**src/rtl/cdc_read_responder_pkg.sv**
```systemverilog
// Package shared by the clk50 read responder and its clk100 initiator.
// Contents: responder state encodings, default synchroniser depth and the
// four-phase handshake phase names.
package cdc_pkg;

  localparam logic [1:0] ST_IDLE = 2'd0;
  localparam logic [1:0] ST_WAIT = 2'd1;
  localparam logic [1:0] ST_ACK  = 2'd2;

  localparam int SYNC_DEPTH_DEF = 2;

  // Four-phase handshake as seen by either side of the crossing.
  typedef enum logic [1:0] {
    PH_IDLE    = 2'd0,  // req low, ack low
    PH_REQ     = 2'd1,  // req high, ack low
    PH_ACK     = 2'd2,  // req high, ack high
    PH_RELEASE = 2'd3   // req low, ack high
  } hs_phase_e;

endpackage

```
**src/rtl/cdc_read_responder_if.sv**
```systemverilog
// Read request/acknowledge handshake between the clk100 initiator and the
// clk50 responder.
//   read_f : request level (initiator -> responder), asynchronous to clk50
//   addr_f : request address, held stable while read_f is high
//   ack_s  : acknowledge level (responder -> initiator)
//   data_s : read data, valid while ack_s is high
//   err_s  : read timed out, valid while ack_s is high
interface cdc_read_responder_if #(
  parameter int ADDR_W = 24,
  parameter int DATA_W = 32
);
  logic              read_f;
  logic [ADDR_W-1:0] addr_f;
  logic              ack_s;
  logic [DATA_W-1:0] data_s;
  logic              err_s;

  modport master (output read_f, addr_f, input ack_s, data_s, err_s);
  modport slave  (input read_f, addr_f, output ack_s, data_s, err_s);
endinterface

```
**src/rtl/cdc_read_responder_sync_bit.sv**
```systemverilog
// Single-bit level synchroniser with asynchronous active-low clear.
//   clk50   : destination clock
//   reset_n : asynchronous active-low clear of every stage
//   d       : asynchronous input level
//   q       : d after SYNC_STAGES flip-flops
// Depths below 2 are raised to 2; a single flop is not a synchroniser.
module sync_bit
  import cdc_pkg::*;
#(
  parameter int SYNC_STAGES = SYNC_DEPTH_DEF
) (
  input  logic clk50,
  input  logic reset_n,
  input  logic d,
  output logic q
);

  localparam int DEPTH = (SYNC_STAGES < 2) ? 2 : SYNC_STAGES;

  logic [DEPTH-1:0] sync_p;

  always_ff @(posedge clk50 or negedge reset_n) begin
    if (!reset_n) begin
      sync_p <= '0;
    end else begin
      sync_p <= {sync_p[DEPTH-2:0], d};
    end
  end

  assign q = sync_p[DEPTH-1];

endmodule

```
**src/rtl/cdc_read_responder.sv**
```systemverilog
// clk50-side responder of the four-phase read handshake from clk100.
// Synchronises read_f, issues one memory read, returns data with ack_s and
// holds ack_s until the request is withdrawn.
//   clk50     : only clock
//   reset_n   : asynchronous active-low reset
//   hs        : handshake (read_f/addr_f in, ack_s/data_s/err_s out)
//   busy      : high in WAIT and ACK
//   mem_rd    : memory read strobe, held until mem_ready
//   mem_addr  : memory address, stable while mem_rd is high
//   mem_ready : memory accept / data valid
//   mem_data  : read data, valid with mem_ready
module cdc_read_responder
  import cdc_pkg::*;
#(
  parameter int ADDR_W      = 24,
  parameter int DATA_W      = 32,
  parameter int SYNC_STAGES = SYNC_DEPTH_DEF,
  parameter int TIMEOUT     = 255
) (
  input  logic                clk50,
  input  logic                reset_n,
  cdc_read_responder_if.slave hs,
  output logic                busy,
  output logic                mem_rd,
  output logic [ADDR_W-1:0]   mem_addr,
  input  logic                mem_ready,
  input  logic [DATA_W-1:0]   mem_data
);

  // TIMEOUT = 0 still gets a 1-bit timer so the declaration stays legal.
  localparam int TMR_W = (TIMEOUT > 0) ? $clog2(TIMEOUT + 1) : 1;
  localparam logic [TMR_W-1:0] TMR_LAST = TMR_W'((TIMEOUT > 0) ? TIMEOUT - 1 : 0);
  localparam logic [TMR_W-1:0] TMR_MAX  = '1;

  logic             req_s;
  logic [1:0]       state;
  logic [TMR_W-1:0] timer;

  sync_bit #(
    .SYNC_STAGES (SYNC_STAGES)
  ) u_req_sync (
    .clk50   (clk50),
    .reset_n (reset_n),
    .d       (hs.read_f),
    .q       (req_s)
  );

  // addr_f is quasi-static while read_f is high, so it is captured directly
  // once the synchronised request is seen.
  always_ff @(posedge clk50 or negedge reset_n) begin
    if (!reset_n) begin
      state     <= ST_IDLE;
      timer     <= '0;
      mem_rd    <= 1'b0;
      mem_addr  <= '0;
      hs.ack_s  <= 1'b0;
      hs.data_s <= '0;
      hs.err_s  <= 1'b0;
    end else begin
      case (state)
        ST_IDLE: begin
          if (req_s) begin
            mem_addr <= hs.addr_f;
            mem_rd   <= 1'b1;
            hs.err_s <= 1'b0;
            timer    <= '0;
            state    <= ST_WAIT;
          end
        end
        ST_WAIT: begin
          // mem_ready wins over a timeout landing on the same edge. A
          // withdrawn request does not abort the read.
          if (mem_ready) begin
            hs.data_s <= mem_data;
            mem_rd    <= 1'b0;
            hs.ack_s  <= 1'b1;
            state     <= ST_ACK;
          end else if ((TIMEOUT != 0) && (timer == TMR_LAST)) begin
            hs.data_s <= '0;
            hs.err_s  <= 1'b1;
            mem_rd    <= 1'b0;
            hs.ack_s  <= 1'b1;
            state     <= ST_ACK;
          end else if (timer != TMR_MAX) begin
            timer <= timer + 1'b1;
          end
        end
        ST_ACK: begin
          // A re-raised request is only honoured after returning to IDLE.
          if (!req_s) begin
            hs.ack_s <= 1'b0;
            state    <= ST_IDLE;
          end
        end
        default: begin
          state <= ST_IDLE;
        end
      endcase
    end
  end

  assign busy = (state == ST_WAIT) || (state == ST_ACK);

endmodule

```
**src/flat_wrapper.sv**
```systemverilog
// flat-port wrapper written by rule: the top's interface ports become plain ports
module cdc_read_responder_flat import cdc_pkg::*;
#(
  parameter int ADDR_W      = 24,
  parameter int DATA_W      = 32,
  parameter int SYNC_STAGES = SYNC_DEPTH_DEF,
  parameter int TIMEOUT     = 255
)
  (clk50, reset_n, busy, mem_rd, mem_addr, mem_ready, mem_data, hs_read_f, hs_addr_f, hs_ack_s, hs_data_s, hs_err_s);
  cdc_read_responder_if #(.ADDR_W(ADDR_W), .DATA_W(DATA_W)) hs_i ();
  input  logic clk50;
  input  logic reset_n;
  output logic busy;
  output logic mem_rd;
  output logic [ADDR_W-1:0] mem_addr;
  input  logic mem_ready;
  input  logic [DATA_W-1:0] mem_data;
  input wire logic [$bits(hs_i.read_f)-1:0] hs_read_f;
  input wire logic [$bits(hs_i.addr_f)-1:0] hs_addr_f;
  output wire logic [$bits(hs_i.ack_s)-1:0] hs_ack_s;
  output wire logic [$bits(hs_i.data_s)-1:0] hs_data_s;
  output wire logic [$bits(hs_i.err_s)-1:0] hs_err_s;
  assign hs_i.read_f = hs_read_f;
  assign hs_i.addr_f = hs_addr_f;
  assign hs_ack_s = hs_i.ack_s;
  assign hs_data_s = hs_i.data_s;
  assign hs_err_s = hs_i.err_s;
  cdc_read_responder #(.ADDR_W(ADDR_W), .DATA_W(DATA_W), .SYNC_STAGES(SYNC_STAGES), .TIMEOUT(TIMEOUT)) u_core (.clk50(clk50), .reset_n(reset_n), .hs(hs_i), .busy(busy), .mem_rd(mem_rd), .mem_addr(mem_addr), .mem_ready(mem_ready), .mem_data(mem_data));
endmodule
```
**config.mk**
```make
export PLATFORM = ihp-sg13g2
export DESIGN_NAME = cdc_read_responder_flat
export DESIGN_NICKNAME = d
export VERILOG_FILES = /design/src/rtl/cdc_read_responder_pkg.sv /design/src/rtl/cdc_read_responder_if.sv /design/src/rtl/cdc_read_responder_sync_bit.sv /design/src/rtl/cdc_read_responder.sv /design/src/flat_wrapper.sv
export SDC_FILE = /design/constraint.sdc
export NUM_CORES = 1
export LEC_CHECK = 0
export BUFFER_PORTS_ARGS = -buffer_cell sg13g2_buf_1
export CORE_MARGIN = 30
export CORE_UTILIZATION = 46
export CTS_BUF_LIST = sg13g2_buf_16
export DETAILED_ROUTE_END_ITERATION = 12
export GPL_TIMING_DRIVEN = 0
export PLACE_DENSITY = 0.78
export SETUP_SLACK_MARGIN = 0.02
export SLEW_MARGIN = 20
export SYNTH_ARGS = -nofsm -noshare
export SYNTH_HDL_FRONTEND = slang
export SYNTH_SLANG_ARGS = --single-unit
```
**constraint.sdc**
```tcl
create_clock -name clk50 -period 1.1 [get_ports clk50]
set_input_delay 0.22 -clock clk50 [delete_from_list [all_inputs] [get_ports clk50]]
set_output_delay 0.22 -clock clk50 [all_outputs]
set_load 0.1 [all_outputs]
```
==> results.toml, run 1 <==
[outcome]
status = "finished, violations left"
violations = "fanout limit, setup timing"

[routing]
vias = 2859
routed_wl_um = 15300
drt-vias-per-instance = 5.67
first_pass_iters = 5
ant_nets = 0
drtIter0Drc = 153
drc = 0
routedWlPerCell_um = 30.4

[timing]
min_period_ps = 1150
finClkSkew_ps = 5.52
worst_pin_slew_ps = 467
drv_fanout = 1
slew_violations = 0
slew_headroom_pct = 81.4
max_freq_mhz = 870
period_share_pct = 105
setup_viol = 34
grt_setup_unrepaired = "yes"
worst_slack_ps = -49.9
finalHoldViolCount = 0

[worst_hold_path]
hold_path_class = "input pin to flip-flop"

[clock_network]
cts_max_level = 4
clock_path_buffers = 2
hold_buffers = 0
cts-root-buf = "buf_16"
clock_latency_ps = 210
cts_tree = "done"
cts_buffers = 17
clock-sinks = 71
path_clk_slew_ps = 20

[logic_synthesis]
yosysMostFrequentCell = "dfrbpq_1"
yosysTopAreaCellShare_pct = 60.1
ys_ff_latch = 71
synthesis.nets = 358
ys_seq_area_share_pct = 60.1
synth_cells = 298
yosysUniqueCellTypes = 24
synth_area_mm2 = 0.00579
syn_area_per_cell_um2 = 19.4
synth_ff_type = "dfrbpq_1"
yosys.area.top_type = "dfrbpq_1"
synthTopCellsByCount = "dfrbpq_1 (71), nand2_1 (67), o21ai_1 (36)"
synthTopCellsByArea = "dfrbpq_1 (60%), nand2_1 (8.4%), mux2_1 (8.2%), a21o_1 (7.5%), o21ai_1 (5.6%)"
yosys_warnings = 1

[global_routing]
antenna_found_initial = 0
grt_max_degree = 17
grt-ovfl-total = 0
grt_pass1_wl_um = 21700
grt_usage_pct = 6.75
grt_pass1_vias = 2888

[flow_run]
maxCapViolCount = 0

[final_layout]
multi_input_area_mm2 = 0.00211
nFillCells = 561
regArea_mm2 = 0.00349
fin_util_pct = 67.1
diodes = 0
drive_gt1_share_pct = 10.7
postLayoutCellArea_mm2 = 0.00823
area_growth_pct = 42.2
nets = 557

[floorplan]
fp-row-count = 29
tap_cells = 0
ios = 120
die_w_um = 172
core_mm2 = 0.0123
die_h_um = 172
dieArea_mm2 = 0.0296
initial_utilization_pct = 47.2

[placement]
io_buffers = 118
globalplace.congestion = 0.545
dpl_cell_area_mm2 = 0.00686
dpl.hpwl_um = 11400

[power]
power_leakage_nw = 322
p_per_area_mw_per_mm2 = 1810
ir_drop_mv = 25.0

[setup_path]
worst-path-max-fanout = 8
max_stage_delay_ps = 230
slowest_stage = "dfrbpq_1"
critPathTopFamily = "simple AND/OR/NAND/NOR gates"
path_cells = "nand3_1 > buf_1 > nor3_2 > nor2_2 > buf_8 > buf_16 > a21o_1"
cp_data_arrival_time_ps = 1240
path_buf_inv = 3
critical_path_class = "flip-flop to flip-flop"
cp-start-kind = "flip-flop"
endpoint_kind = "flip-flop"
required_ps = 1190
[what timing repair did]
action | CTS | global route
setup buffers | 26 | 13
resized for setup | 32 | 22
endpoints found under the setup margin | 62 | 68
pin swaps | 6 | 19
[report_power, final]
| group | switching (mW) | total, mW | internal (mW) |
|---|---|---|---|
| Sequential | 0.423 | 5.33 | 4.91 |
| Combinational | 4.82 | 6.39 | 1.57 |
| Clock | 0.901 | 3.15 | 2.25 |
[metrics by stage]
stage / setup TNS (ps) / setup WS (ps) / cells / hold slack, ps / power [mW]
finish: -1120 / -49.9 / 504 / 93.3 / 14.9
global route: -2710 / -99.3 / 504 / 75.1 / 15.4
CTS: -36.4 / -36.4 / 496 / 85.7 / 14.9
detailed placement: -12060 / -393 / 445 / 186 / 11.3
global placement: -75110 / -1050 / 416 / 185 / 11.1
floorplan: 0 / 59.1 / 298 / 184 / 10.1
[sequential cells by signal, indices dropped and copies added, names as in the netlist]
name                      count
u_core.hs.data_s             32
u_core.mem_addr              24
u_core.timer                  8
u_core.state                  2
u_core.u_req_sync.sync_p      2
u_core.hs.ack_s               1
u_core.hs.err_s               1
u_core.mem_rd                 1
[layout make-up]
| cell class | count | area share (%) |
|---|---|---|
| inverters | 8 | 0.529 |
| clock buffers | 17 | 9.37 |
| multi-input cells | 200 | 25.6 |
| plain buffers | 18 | 2.71 |
| flip-flops and latches | 71 | 42.4 |
| clock inverters | 9 | 0.595 |
| repair buffers | 181 | 18.8 |
[worst paths after layout]
kind                                        startpoint  depth (start not counted)                     endpoint  slack, ps
setup / recovery                       u_core.timer[1]                          7         u_core.hs.data_s[10]        -50
hold / removal                               hs_read_f                          1  u_core.u_req_sync.sync_p[0]         90
setup reg to reg                       u_core.timer[1]                          7         u_core.hs.data_s[10]        -50
hold reg to reg            u_core.u_req_sync.sync_p[0]                          0  u_core.u_req_sync.sync_p[1]        190
max in group asynchronous                      reset_n                          4         u_core.hs.data_s[10]        100
min in group asynchronous                      reset_n                          2          u_core.mem_addr[18]        360
[kinds of logic after synthesis]
family	Yosys count	share of synthesized area [%]
muxes	26	8.15
and+or+nand+nor	101	14.0
AOI/OAI and AO/OA	73	13.7
buffers and inverters	27	4.01
DFF	71	60.1
[cell usage in the layout (no fill, tap or decap), drive strengths merged]
cell type	n
mux2	26
a21oi	2
and4	1
and2	1
a21o	34
o21ai	36
nand3b	1
nor4	1
and3	1
dfrbpq	71
nand2b	5
nand3	2
buf	216
nor3	8
a221oi	1
nand4	2
nor2	10
nand2	67
inv	17
nor2b	2
[metal layers]
| layer | vias up | GRT usage, % | routed length (um) |
|---|---|---|---|
| Metal5 | - | 0 | 0 |
| Metal1 | 1483 | - | - |
| Metal4 | 0 | 0 | 261 |
| Metal2 | 1326 | 19.4 | 9300 |
| Metal3 | 50 | 8.83 | 5770 |
Power figures use the tool's default switching activity.
==> inputs of run 2 (changes only) <==
PLACE_DENSITY = 0.77   (was 0.78)
SYNTH_HIERARCHICAL = 1   (was default)
==> run 2 against run 1 <==
Largest cell class unchanged. Non-clock buffer count is 11 lower. Global-route usage is 0.23 points lower. The run ends with fanout limit unresolved. Routed wire length is 2.8% lower. Critical path type unchanged. Cell count is 2.0% lower.
==> results.toml, run 2 <==
[outcome]
status = "finished, violations left"
violations = "fanout limit"

[global_routing]
grt-ovfl-total = 0
grt_max_degree = 17
grt_pass1_wl_um = 22100
grt_usage_pct = 6.53
antenna_found_initial = 0
grt_pass1_vias = 3024

[clock_network]
cts_tree = "done"
cts_max_level = 4
path_clk_slew_ps = 20
cts_buffers = 17
cts-root-buf = "buf_16"
clock_path_buffers = 2
hold_buffers = 0
clock_latency_ps = 210
clock-sinks = 71

[timing]
setup_viol = 0
period_share_pct = 97.9
max_freq_mhz = 928
finClkSkew_ps = 6.81
finalHoldViolCount = 0
min_period_ps = 1080
grt_setup_unrepaired = "yes"
slew_violations = 0
worst_slack_ps = 22.8
worst_pin_slew_ps = 458
slew_headroom_pct = 81.7
drv_fanout = 1

[routing]
vias = 2783
drt-vias-per-instance = 5.63
first_pass_iters = 4
drtIter0Drc = 120
drc = 0
routed_wl_um = 14900
routedWlPerCell_um = 30.2
ant_nets = 0

[floorplan]
tap_cells = 0
ios = 120
initial_utilization_pct = 46.3
die_h_um = 174
fp-row-count = 30
dieArea_mm2 = 0.0302
core_mm2 = 0.0128
die_w_um = 174

[logic_synthesis]
yosysUniqueCellTypes = 29
yosysMostFrequentCell = "dfrbpq_1"
synth_ff_type = "dfrbpq_1"
ys_ff_latch = 71
ys_seq_area_share_pct = 58.5
yosys_warnings = 5
synth_cells = 300
synthTopCellsByArea = "dfrbpq_1 (59%), a21o_1 (7.5%), mux2_1 (7.3%), o21ai_1 (5.5%), nand3_1 (5.2%)"
synthTopCellsByCount = "dfrbpq_1 (71), inv_1 (37), o21ai_1 (36)"
yosys.area.top_type = "dfrbpq_1"
synth_area_mm2 = 0.00594
synthesis.nets = 360
syn_area_per_cell_um2 = 19.8
yosysTopAreaCellShare_pct = 58.5

[final_layout]
largest_reg_flops = 32
mostFrequentLayoutCell = "buf_1"
nets = 547
reg_top3 = "u_core/hs.data_s x32, u_core/mem_addr x24, u_core/timer x8"
fin_util_pct = 64.7
top_register = "u_core/hs.data_s"
area_growth_pct = 39.9
final_cell_mix = "buf_1 (155), dfrbpq_1 (64), inv_1 (46)"
drive_gt1_share_pct = 12.8
diodes = 0

[placement]
dpl.hpwl_um = 11600
globalplace.congestion = 0.560
dp_slack_ps = -536
io_buffers = 118

[setup_path]
path_cells = "and3_2 > nand3b_1 > nor2b_2 > buf_16 > buf_16 > buf_16 > a21o_1"
cp-start-kind = "flip-flop"
max_stage_delay_ps = 210
worst-path-max-fanout = 8
cpMostUsedCell = "buf_16"
required_ps = 1190
critical_path_class = "flip-flop to flip-flop"
endpoint_kind = "flip-flop"
slowest_stage = "dfrbpq_1"
cp_data_arrival_time_ps = 1170

[flow_run]
maxCapViolCount = 0

[power]
power_leakage_nw = 356
ir_drop_mv = 27.4
p_per_area_mw_per_mm2 = 1820
totalPowerFinal_mw = 15.1

[worst_hold_path]
hold_path_class = "input pin to flip-flop"
==> run 2: cell count changes after synthesis, moves of 3 or more <==
cell | before | now
nand2_1 | 67 | 5
nand3_1 | 2 | 34
inv_1 | 8 | 37
buf_1 | 15 | 8
buf_2 | 1 | 7
a221oi_1 | 1 | 5
nor2_1 | 9 | 5
buf_16 | 0 | 3
nor3_1 | 6 | 3
==> run 2: layout make-up <==
cell class              instances  area [um2]
inverters                      37         201
multi-input cells             172        1970
plain buffers                  18         290
repair buffers                170        1550
clock buffers                  17         771
fillers                       611        4530
flip-flops and latches         71        3490
clock inverters                 9        49.0
==> run 2: per-layer routing <==
metal	track usage, %	up-vias	routed length [um]	share of wire, %
Metal4	0.0728	4	222	1.5
Metal3	9.05	39	5660	38
Metal2	18.0	1264	9030	61
Metal1	-	1476	-	-
Metal5	0	-	5	0.034
==> run 2: cell families after synthesis <==
kind of cell / share of synthesized area (%)
AND/OR/NAND/NOR: 9.92
AO/OA/AOI/OAI: 15.2
XOR/XNOR: 0.488
multiplexers: 7.33
buffers and inverters: 8.52
flip-flops: 58.5
==> run 2: worst max-delay path, delay by kind of cell (launching register included) <==
family          cells  cell delay, ps
compound gates      1             110
buf+inv             3             230
flops               1             210
simple gates        3             400
==> run 2: worst paths after layout <==
kind / cells after the start / end / slack (ps) / from
setup / recovery: 7 / u_core/hs.data_s[30] / 20 / u_core/timer[6]
hold / removal: 1 / u_core/u_req_sync/sync_p[0] / 90 / hs_read_f
setup reg to reg: 7 / u_core/hs.data_s[30] / 20 / u_core/timer[6]
hold reg to reg: 0 / u_core/u_req_sync/sync_p[1] / 190 / u_core/u_req_sync/sync_p[0]
max in group asynchronous: 5 / u_core/mem_addr[8] / 180 / reset_n
min in group asynchronous: 3 / u_core/timer[7] / 450 / reset_n
==> run 2: metrics by stage <==
| stage | cell area [um2] | std cells | hold slack [ps] | setup TNS, ps |
|---|---|---|---|---|
| 2_1_floorplan | 5960 | 300 | 184 | -23.0 |
| 3_3_place_gp | 6810 | 418 | 185 | -76240 |
| 3_5_place_dp | 7030 | 448 | 189 | -22030 |
| 4_1_cts | 8180 | 490 | 79.1 | -900 |
| 5_1_grt | 8320 | 494 | 78.3 | -866 |
| 6_report | 8320 | 494 | 94.6 | 0 |
==> run 2: what timing repair did <==
action,in CTS,in global routing
setup buffers,17,5
setup endpoints to repair,68,72
gates resized for setup,41,21
pin swaps,24,4
==> run 2: power breakdown <==
| group | switching (mW) | total (mW) | internal [mW] |
|---|---|---|---|
| Combinational | 4.86 | 6.64 | 1.78 |
| Sequential | 0.404 | 5.34 | 4.94 |
| Clock | 0.913 | 3.16 | 2.25 |
| Total | 6.18 | 15.1 | 8.97 |
==> inputs of run 3 (changes only) <==
ABC_AREA = 1   (was default)
CORE_UTILIZATION = 45   (was 46)
==> run 3 against run 2 <==
The flow still finishes with violations (fanout limit). Sequential power about the same. Design area decreased by 5.7%. Maximum frequency about the same. Via count decreased by 3.8%. Sequential cell count unchanged. Register-to-register slack about the same. Global-route usage increased by 0.085 points. Hold slack improved by 6.1 ps. Largest cell class unchanged. Highest routed layer unchanged.
==> results.toml, run 3 <==
[final_layout]
largest_reg_flops = 32
nFillCells = 557
reg_top3 = "u_core/hs.data_s x32, u_core/mem_addr x24, u_core/timer x8"
top_register = "u_core/hs.data_s"
regArea_mm2 = 0.00349
area_growth_pct = 43.9
drive_gt1_share_pct = 13.9
multi_input_area_mm2 = 0.00178
diodes = 0
nets = 536
mostFrequentLayoutCell = "buf_1"
fin_util_pct = 65.4
final_cell_mix = "buf_1 (154), nand2_1 (86), dfrbpq_1 (66)"

[power]
ir_drop_mv = 14.8
totalPowerFinal_mw = 14.7
power_leakage_nw = 329
p_per_area_mw_per_mm2 = 1870

[timing]
hold_slack_ps = 101
min_period_ps = 1080
worst_pin_slew_ps = 452
period_share_pct = 98.0
grt_setup_unrepaired = "yes"
finClkSkew_ps = 16.3
setup_viol = 0
slew_headroom_pct = 82.0
finalHoldViolCount = 0
max_freq_mhz = 928
slew_violations = 0
drv_fanout = 1

[global_routing]
grt_pass1_vias = 2618
grt_usage_pct = 6.61
antenna_found_initial = 0
grt_pass1_wl_um = 20300
grt_max_degree = 17
grt-ovfl-total = 0

[setup_path]
cp-endpoint = "u_core/timer[6]"
critical_path_class = "flip-flop to flip-flop"
r2r_start = "u_core/state[1]"
cp-start-kind = "flip-flop"
required_ps = 1190
cp-startpoint = "u_core/state[1]"
endpoint_kind = "flip-flop"
reg2reg_depth = 9
r2r_end = "u_core/timer[6]"
cp_data_arrival_time_ps = 1170
worst-path-max-fanout = 7
r2r_setup_slack_ps = 20

[placement]
globalplace.congestion = 0.536
dpl.hpwl_um = 10800
io_buffers = 119

[logic_synthesis]
synth_comb_area_leader = "simple AND/OR/NAND/NOR gates"
yosys.area.top_type = "dfrbpq_1"
ys_ff_latch = 71
syn_area_per_cell_um2 = 19.1
synth_compound_area_share_pct = 2.16
synth_xor_area_share_pct = 0
muxShareOfSynthArea_pct = 7.99
synth_ff_type = "dfrbpq_1"
yosys_warnings = 5
yosysTopAreaCellShare_pct = 63.8
synth_area_mm2 = 0.00545
synthesis.nets = 346
synth_simple_gate_area_share_pct = 22.2
synth_cells = 286
yosysMostFrequentCell = "nand2_1"
synthTopCellsByCount = "nand2_1 (89), dfrbpq_1 (71), nand3_1 (41)"
synthTopCellsByArea = "dfrbpq_1 (64%), nand2_1 (12%), mux2_1 (8.0%), nand3_1 (6.8%), o21ai_1 (1.3%)"
yosysUniqueCellTypes = 18
ys_seq_area_share_pct = 63.8

[floorplan]
die_h_um = 170
tap_cells = 0
initial_utilization_pct = 45.4
die_w_um = 170
ios = 120
dieArea_mm2 = 0.0289
fp-row-count = 29
core_mm2 = 0.0120

[clock_network]
hold_buffers = 0
clock-sinks = 71
cts_tree = "done"
path_clk_slew_ps = 20
cts-root-buf = "buf_16"
cts_max_level = 4
clock_latency_ps = 220
clock_path_buffers = 2
cts_buffers = 17

[flow_run]
maxCapViolCount = 0

[routing]
routedWlPerCell_um = 30.0
wl_metal2_um = 8730
drtIter0Drc = 170
routed_wl_um = 14500
wl_metal3_um = 5110
vias = 2676
metal4WireLength_um = 632
drc = 0
first_pass_iters = 7
topRoutingLayerUsed = "Metal5"
drt-vias-per-instance = 5.54
ant_nets = 0

[worst_hold_path]
hold_path_class = "input pin to flip-flop"

[outcome]
violations = "fanout limit"
status = "finished, violations left"
## run 3: cell count changes in the layout (fill, tap and decap cells not counted), sizes merged, moves of 4 or more
cell	delta
a21o	-35
nand2	+87
buf	-4
nand3	+7
o21ai	-28
inv	-23
a221oi	-5
## run 3: final cells by class
class	instances	share of cell area, %
timing repair buffer	172	18.9
buffer	12	2.27
sequential	71	44.4
clock buffer	17	9.83
multi-input combinational	188	22.7
clock inverter	9	0.624
inverter	14	1.27
## run 3: per-layer routing
metal	GRT usage [%]	vias up
Metal1	-	1390
Metal3	8.36	77
Metal4	0.124	2
Metal5	0	-
Metal2	19.2	1207
## run 3: worst min-delay path by stage
stage | start | endpoint | slack, ps | cells after the start
2_1_floorplan | u_core/u_req_sync/sync_p[0] | u_core/u_req_sync/sync_p[1] | 180 | 0
3_3_place_gp | u_core/u_req_sync/sync_p[0] | u_core/u_req_sync/sync_p[1] | 180 | 0
4_1_cts | hs_read_f | u_core/u_req_sync/sync_p[0] | 90 | 1
3_5_place_dp | u_core/u_req_sync/sync_p[0] | u_core/u_req_sync/sync_p[1] | 190 | 0
6_report | hs_read_f | u_core/u_req_sync/sync_p[0] | 100 | 1
5_1_grt | hs_read_f | u_core/u_req_sync/sync_p[0] | 100 | 1
## run 3: power breakdown
group / switching [mW] / internal [mW] / total, mW
combinational: 4.76 / 1.41 / 6.16
sequential: 0.374 / 4.99 / 5.36
clock: 0.888 / 2.25 / 3.14
total: 6.02 / 8.64 / 14.7
## run 3: metrics by stage
step	worst slack, ps	cells	area, um2	TNS (ps)
2_1_floorplan	139	286	5450	0
3_5_place_dp	-192	430	6500	-7600
3_3_place_gp	-1010	405	6310	-70860
4_1_cts	8.42	464	7440	0
6_report	21.9	483	7850	0
5_1_grt	-43.1	483	7850	-320
## run 3: cells by family (layout without fill, tap and decap cells)
family / count (synthesis) / in the layout
compound gates: 13 / 13
buf+inv: 27 / 224
flops: 71 / 71
mux: 24 / 24
simple gates: 151 / 151
## run 3: timing repair
item / 4_1_cts / 5_1_grt
resized for setup: 21 / 42
pin swaps: 2 / 9
setup buffers: 8 / 20
endpoints found under the setup margin: 49 / 46
## run 3: worst max-delay path, cell delays in order (launching register included)
cell	delay (ps)
dfrbpq_2	190
inv_4	30
nand2_2	110
nor2_2	190
nor2_2	90
nand2_2	60
buf_8	90
buf_1	80
nor2_1	40
a21oi_1	70
